### config.mk
export PLATFORM = asap7
export DESIGN_NAME = controller_flat
export DESIGN_NICKNAME = d
export VERILOG_FILES = /design/src/rtl/controller_pkg.sv /design/src/rtl/controller_if.sv /design/src/rtl/controller_decode.sv /design/src/rtl/controller.sv /design/src/flat_wrapper.sv
export SDC_FILE = /design/constraint.sdc
export NUM_CORES = 1
export LEC_CHECK = 0
export ABC_AREA = 1
export BUFFER_PORTS_ARGS = -buffer_cell BUFx2_ASAP7_75t_R
export CAP_MARGIN = 10
export CORE_MARGIN = 1.2
export CORE_UTILIZATION = 31
export CORNER = WC
export DETAILED_ROUTE_END_ITERATION = 7
export PLACE_DENSITY = 0.7
export SETUP_SLACK_MARGIN = 2.0
export SYNTH_ARGS = -nofsm -noshare
export SYNTH_HDL_FRONTEND = slang
export SYNTH_SLANG_ARGS = --single-unit
### constraint.sdc
# times in ps, capacitances in fF
create_clock -name clk -period 235 [get_ports clk]
set_input_delay 35.25 -clock clk [delete_from_list [all_inputs] [get_ports clk]]
set_output_delay 35.25 -clock clk [all_outputs]
set_load 1 [all_outputs]
### src/rtl/controller_pkg.sv
`default_nettype none
// ============================================================================
// Module      : controller_pkg
// Description : Shared opcode/funct/ALUOp encodings and the control bundle
//               type for the MIPS-subset main decoder.
// Revision    : 1.0 - initial release
// ============================================================================
package controller_pkg;

  localparam logic [5:0] OP_RTYPE = 6'h00;
  localparam logic [5:0] OP_ORI   = 6'h0D;
  localparam logic [5:0] OP_LUI   = 6'h0F;
  localparam logic [5:0] OP_LW    = 6'h23;
  localparam logic [5:0] OP_SW    = 6'h2B;
  localparam logic [5:0] OP_BEQ   = 6'h04;
  localparam logic [5:0] OP_BGTZ  = 6'h07;
  localparam logic [5:0] OP_JAL   = 6'h03;

  localparam logic [5:0] FN_ADDU  = 6'h21;
  localparam logic [5:0] FN_SUBU  = 6'h23;
  localparam logic [5:0] FN_JR    = 6'h08;

  typedef enum logic [2:0] {
    ALU_ADD = 3'b000,
    ALU_SUB = 3'b001,
    ALU_OR  = 3'b010
  } alu_op_e;

  typedef struct packed {
    logic    reg_dst;
    logic    alu_src;
    logic    mem_to_reg;
    logic    gpr_write;
    logic    dm_write;
    logic    beq;
    logic    bgtz;
    logic    jal;
    logic    jr;
    logic    sign_ext;
    logic    lui_ext;
    alu_op_e alu_op;
  } ctrl_t;

  localparam ctrl_t CTRL_NOP = '0;

  function automatic logic [5:0] get_opcode(input logic [31:0] instr);
    return instr[31:26];
  endfunction

  function automatic logic [5:0] get_funct(input logic [31:0] instr);
    return instr[5:0];
  endfunction

endpackage
`default_nettype wire

### src/rtl/controller_if.sv
`default_nettype none
// ============================================================================
// Module      : controller_if
// Description : Instruction in / registered datapath controls out.
// Revision    : 1.0 - initial release
// ============================================================================
interface controller_if;
  logic [31:0] instr;
  logic        RegDst;
  logic        AluSrc;
  logic        MemToReg;
  logic        GPR_Write;
  logic        DM_Write;
  logic        beq;
  logic        bgtz;
  logic        jal;
  logic        jr;
  logic        SignExt;
  logic        LuiExt;
  logic [2:0]  ALUOp;

  modport master (
    output instr,
    input  RegDst, AluSrc, MemToReg, GPR_Write, DM_Write,
    input  beq, bgtz, jal, jr, SignExt, LuiExt, ALUOp
  );

  modport slave (
    input  instr,
    output RegDst, AluSrc, MemToReg, GPR_Write, DM_Write,
    output beq, bgtz, jal, jr, SignExt, LuiExt, ALUOp
  );
endinterface
`default_nettype wire

### src/rtl/controller_decode.sv
`default_nettype none
// ============================================================================
// Module      : controller_decode
// Description : Combinational opcode/funct decode into an unregistered
//               control bundle; unsupported encodings decode as NOP.
// Revision    : 1.0 - initial release
// ============================================================================
module controller_decode
  import controller_pkg::*;
(
  input  logic [31:0] instr,
  output ctrl_t       ctrl
);

  logic [5:0] w_opcode;
  logic [5:0] w_funct;
  // Register/immediate fields are consumed by the datapath, not the decoder.
  logic       w_unused_fields;

  assign w_opcode        = get_opcode(instr);
  assign w_funct         = get_funct(instr);
  assign w_unused_fields = ^instr[25:6];

  always_comb begin
    ctrl = CTRL_NOP;
    case (w_opcode)
      OP_RTYPE: begin
        case (w_funct)
          FN_ADDU: begin
            ctrl.reg_dst   = 1'b1;
            ctrl.gpr_write = 1'b1;
            ctrl.alu_op    = ALU_ADD;
          end
          FN_SUBU: begin
            ctrl.reg_dst   = 1'b1;
            ctrl.gpr_write = 1'b1;
            ctrl.alu_op    = ALU_SUB;
          end
          FN_JR: begin
            ctrl.jr = 1'b1;
          end
          default: ctrl = CTRL_NOP;
        endcase
      end
      OP_ORI: begin
        ctrl.alu_src   = 1'b1;
        ctrl.gpr_write = 1'b1;
        ctrl.alu_op    = ALU_OR;
      end
      OP_LUI: begin
        // Shifted immediate is OR'd with $0 to form the result.
        ctrl.alu_src   = 1'b1;
        ctrl.gpr_write = 1'b1;
        ctrl.lui_ext   = 1'b1;
        ctrl.alu_op    = ALU_OR;
      end
      OP_LW: begin
        ctrl.alu_src    = 1'b1;
        ctrl.mem_to_reg = 1'b1;
        ctrl.gpr_write  = 1'b1;
        ctrl.sign_ext   = 1'b1;
        ctrl.alu_op     = ALU_ADD;
      end
      OP_SW: begin
        ctrl.alu_src  = 1'b1;
        ctrl.dm_write = 1'b1;
        ctrl.sign_ext = 1'b1;
        ctrl.alu_op   = ALU_ADD;
      end
      OP_BEQ: begin
        ctrl.beq      = 1'b1;
        ctrl.sign_ext = 1'b1;
        ctrl.alu_op   = ALU_SUB;
      end
      OP_BGTZ: begin
        ctrl.bgtz     = 1'b1;
        ctrl.sign_ext = 1'b1;
        ctrl.alu_op   = ALU_SUB;
      end
      OP_JAL: begin
        ctrl.jal       = 1'b1;
        ctrl.gpr_write = 1'b1;
      end
      default: ctrl = CTRL_NOP;
    endcase
  end

endmodule
`default_nettype wire

### src/rtl/controller.sv
`default_nettype none
// ============================================================================
// Module      : controller
// Description : Main decoder with a one-cycle decode-stage output register.
// Revision    : 1.0 - initial release
// ============================================================================
module controller
  import controller_pkg::*;
(
  input  logic         clk,
  input  logic         reset,
  controller_if.slave  bus
);

  ctrl_t w_ctrl;
  ctrl_t r_ctrl;

  controller_decode u_decode (
    .instr (bus.instr),
    .ctrl  (w_ctrl)
  );

  always_ff @(posedge clk) begin
    if (reset) begin
      r_ctrl <= CTRL_NOP;
    end else begin
      r_ctrl <= w_ctrl;
    end
  end

  assign bus.RegDst    = r_ctrl.reg_dst;
  assign bus.AluSrc    = r_ctrl.alu_src;
  assign bus.MemToReg  = r_ctrl.mem_to_reg;
  assign bus.GPR_Write = r_ctrl.gpr_write;
  assign bus.DM_Write  = r_ctrl.dm_write;
  assign bus.beq       = r_ctrl.beq;
  assign bus.bgtz      = r_ctrl.bgtz;
  assign bus.jal       = r_ctrl.jal;
  assign bus.jr        = r_ctrl.jr;
  assign bus.SignExt   = r_ctrl.sign_ext;
  assign bus.LuiExt    = r_ctrl.lui_ext;
  assign bus.ALUOp     = r_ctrl.alu_op;

endmodule
`default_nettype wire

### src/flat_wrapper.sv
// flat-port wrapper written by rule: the top's interface ports become plain ports
module controller_flat import controller_pkg::*;
  (clk, reset, bus_instr, bus_RegDst, bus_AluSrc, bus_MemToReg, bus_GPR_Write, bus_DM_Write, bus_beq, bus_bgtz, bus_jal, bus_jr, bus_SignExt, bus_LuiExt, bus_ALUOp);
  controller_if bus_i ();
  input  logic clk;
  input  logic reset;
  input wire logic [$bits(bus_i.instr)-1:0] bus_instr;
  output wire logic [$bits(bus_i.RegDst)-1:0] bus_RegDst;
  output wire logic [$bits(bus_i.AluSrc)-1:0] bus_AluSrc;
  output wire logic [$bits(bus_i.MemToReg)-1:0] bus_MemToReg;
  output wire logic [$bits(bus_i.GPR_Write)-1:0] bus_GPR_Write;
  output wire logic [$bits(bus_i.DM_Write)-1:0] bus_DM_Write;
  output wire logic [$bits(bus_i.beq)-1:0] bus_beq;
  output wire logic [$bits(bus_i.bgtz)-1:0] bus_bgtz;
  output wire logic [$bits(bus_i.jal)-1:0] bus_jal;
  output wire logic [$bits(bus_i.jr)-1:0] bus_jr;
  output wire logic [$bits(bus_i.SignExt)-1:0] bus_SignExt;
  output wire logic [$bits(bus_i.LuiExt)-1:0] bus_LuiExt;
  output wire logic [$bits(bus_i.ALUOp)-1:0] bus_ALUOp;
  assign bus_i.instr = bus_instr;
  assign bus_RegDst = bus_i.RegDst;
  assign bus_AluSrc = bus_i.AluSrc;
  assign bus_MemToReg = bus_i.MemToReg;
  assign bus_GPR_Write = bus_i.GPR_Write;
  assign bus_DM_Write = bus_i.DM_Write;
  assign bus_beq = bus_i.beq;
  assign bus_bgtz = bus_i.bgtz;
  assign bus_jal = bus_i.jal;
  assign bus_jr = bus_i.jr;
  assign bus_SignExt = bus_i.SignExt;
  assign bus_LuiExt = bus_i.LuiExt;
  assign bus_ALUOp = bus_i.ALUOp;
  controller u_core (.clk(clk), .reset(reset), .bus(bus_i));
endmodule
==> impl_metrics.yaml <==
run_status:
  status: "finished, final reports clean"
worst_setup_path:
  worstPathArrival_ps: 183
  critPathKind: "reg2out"
  end_kind: "primary output"
  start_kind: "register"
  crit_fanout: 1
  path_cells: "INVx1 -> BUFx2"
  slowest_delay_ps: 78
  worstPathRequired_ps: 200
  cp_slowest_cell: "DFFHQNx1"
sta:
  period_share_pct: 92.8
  timing.fmax_mhz: 4590
  setup_viol: 0
  rsz0062_at_grt: "no"
  slew_headroom_pct: 82.2
  setup_tns_ps: 0
  worst_slew_pin_slew_ps: 57.1
  post-route-min-period_ps: 218
  setup_ws_ps: 16.9
  slew_violations: 0
  hold_viol: 0
global_route:
  grt_use_total_pct: 3.26
  grt_max_degree: 9
  gr-total-overflow: 0
  grt_pass1_wl_um: 239
  grt_pass1_vias: 659
yosys:
  async_flop_share_pct: 0
  ys.flop_type: "DFFHQNx1"
  yosysMostFrequentCell: "INVx1"
  syn_area_per_cell_sq_um: 0.116
  syn_area_sq_um: 8.70
  yosysWarnings: 1
  syn_inst: 75
  yosys.area.top_type: "DFFHQNx1"
  seq_area_frac_synth_pct: 43.6
  ys_top_cells_by_area: "DFFHQNx1 (44%), INVx1 (11%), NOR2x1 (7.0%)"
  synth_seq_cells: 13
  synth_common_cells: "INVx1 (22), DFFHQNx1 (13), NOR2x1 (7)"
  syn_nets: 109
  synth_cell_types: 17
  synth_top_area_share_pct: 43.6
cells_and_area:
  antenna_cells: 0
  final_area_sq_um: 12.6
  num-fill-cells: 139
  drive_above_1_share_pct: 42.5
  fin_util_pct: 46.8
  nets: 148
  largest_register_ffs: 2
  area_growth_pct: 44.6
placement:
  place.port_buffers: 26
  dp_hpwl_um: 133
  dp_slack_ps: -2.24
  post_dp_cell_area_sq_um: 12.2
  routabilityCongestion: 0.463
pwr:
  irDropWorstVdd_v: 0.00344
  p_leak_nw: 149
  cellPowerDensity_nw_per_um2: 7440
route:
  ant_nets: 0
  drc_errors: 0
  routed_wl_um: 139
  vias_per_cell: 4.18
  wl_per_cell_um: 0.921
  first_pass_iters: 2
  vias: 631
  drt_iter0_drc: 3
min_path:
  hold_class: "in2reg"
floorplan:
  die_y_um: 7.70
  start_util_pct: 32.4
  ioPinCount: 48
  die_area_sq_um: 59.3
  core_sq_um: 26.9
  die_w_um: 7.70
  rows: 19
clock_tree:
  cts_setup_buffers: 0
  cts_resized: 0
  clkTransAtPathRegs_ps: 33
  cts-root-buf: "BUFx2"
  h-tree-depth: 1
  cts_buffers: 3
  tritoncts: "done"
  cts_sinks: 13
  clk_path_buf_depth: 2
run:
  max_cap_viol_count: 0
[power by group]
| part | switching (mW) | internal, mW | total (mW) |
|---|---|---|---|
| registers | 0.0000946 | 0.0520 | 0.0521 |
| clock network | 0.0150 | 0.0134 | 0.0284 |
| logic | 0.00697 | 0.00610 | 0.0132 |
| total | 0.0220 | 0.0715 | 0.0936 |
[logic make-up (layout without fill, tap and decap cells)]
| group | after synthesis | count (layout) | share of synthesized area (%) |
|---|---|---|---|
| other cells | 1 | 1 | 0.503 |
| buf+inv | 24 | 62 | 12.6 |
| flops | 13 | 13 | 43.6 |
| compound gates | 7 | 7 | 9.05 |
| simple gates | 30 | 30 | 34.3 |
[cell usage in the layout (no fill, tap or decap), types with 2 or more instances in the layout]
| cell type | instances |
|---|---|
| BUFx2 | 39 |
| INVx1 | 22 |
| DFFHQNx1 | 13 |
| NOR2x1 | 7 |
| NAND2x1 | 6 |
| AND3x1 | 5 |
| AND2x2 | 4 |
| AOI21x1 | 4 |
| NAND3x1 | 3 |
| AND4x1 | 2 |
| OA21x2 | 2 |
[area by class of cell]
class	count	area, sq um	area share, %
tie	1	0.0437	0.348
timing repair buffer	35	2.55	20.3
multi-input combinational	37	3.78	30.0
clock buffer	4	0.292	2.32
tap	38	1.11	8.81
inverter	23	1.02	8.11
sequential	13	3.79	30.1
[path summary, 6_finish.rpt]
path,from,end,slack [ps],depth (start not counted)
max,u_core.bus.ALUOp[0],bus_ALUOp[0],17,2
min,bus_instr[29],u_core.bus.DM_Write,6,2
[through the flow]
stage	hold slack (ps)	total power, mW	cells
finish	5.60	0.0936	151
global route	1.69	0.0971	151
CTS	3.88	0.0946	151
detailed placement	61.5	0.0672	146
global placement	61.2	0.0670	146
floorplan	26.6	0.0605	75
[per-layer routing]
| metal | track usage (%) | wire, um | vias to the layer above | share of wire [%] |
|---|---|---|---|---|
| M4 | 1.27 | 13 | 20 | 9.4 |
| M3 | 5.93 | 62 | 33 | 45 |
| M7 | 0 | 0 | - | 0 |
| M6 | 0 | 0 | 0 | 0 |
| M1 | - | - | 298 | - |
| M2 | 5.17 | 44 | 280 | 32 |
| M5 | 3.91 | 20 | 0 | 14 |
[critical path, delay by kind of cell, from the launching register on]
kind                   cells  cell delay (ps)
DFF                        1               78
buffers and inverters      2               46
[what timing repair did]
| item | 4_1_cts | 5_1_grt |
|---|---|---|
| hold endpoints to repair | 2 | 0 |
| hold buffers | 1 | 0 |
| endpoints found under the setup margin | 0 | 0 |
No activity file was read; power rests on OpenSTA's default activity.
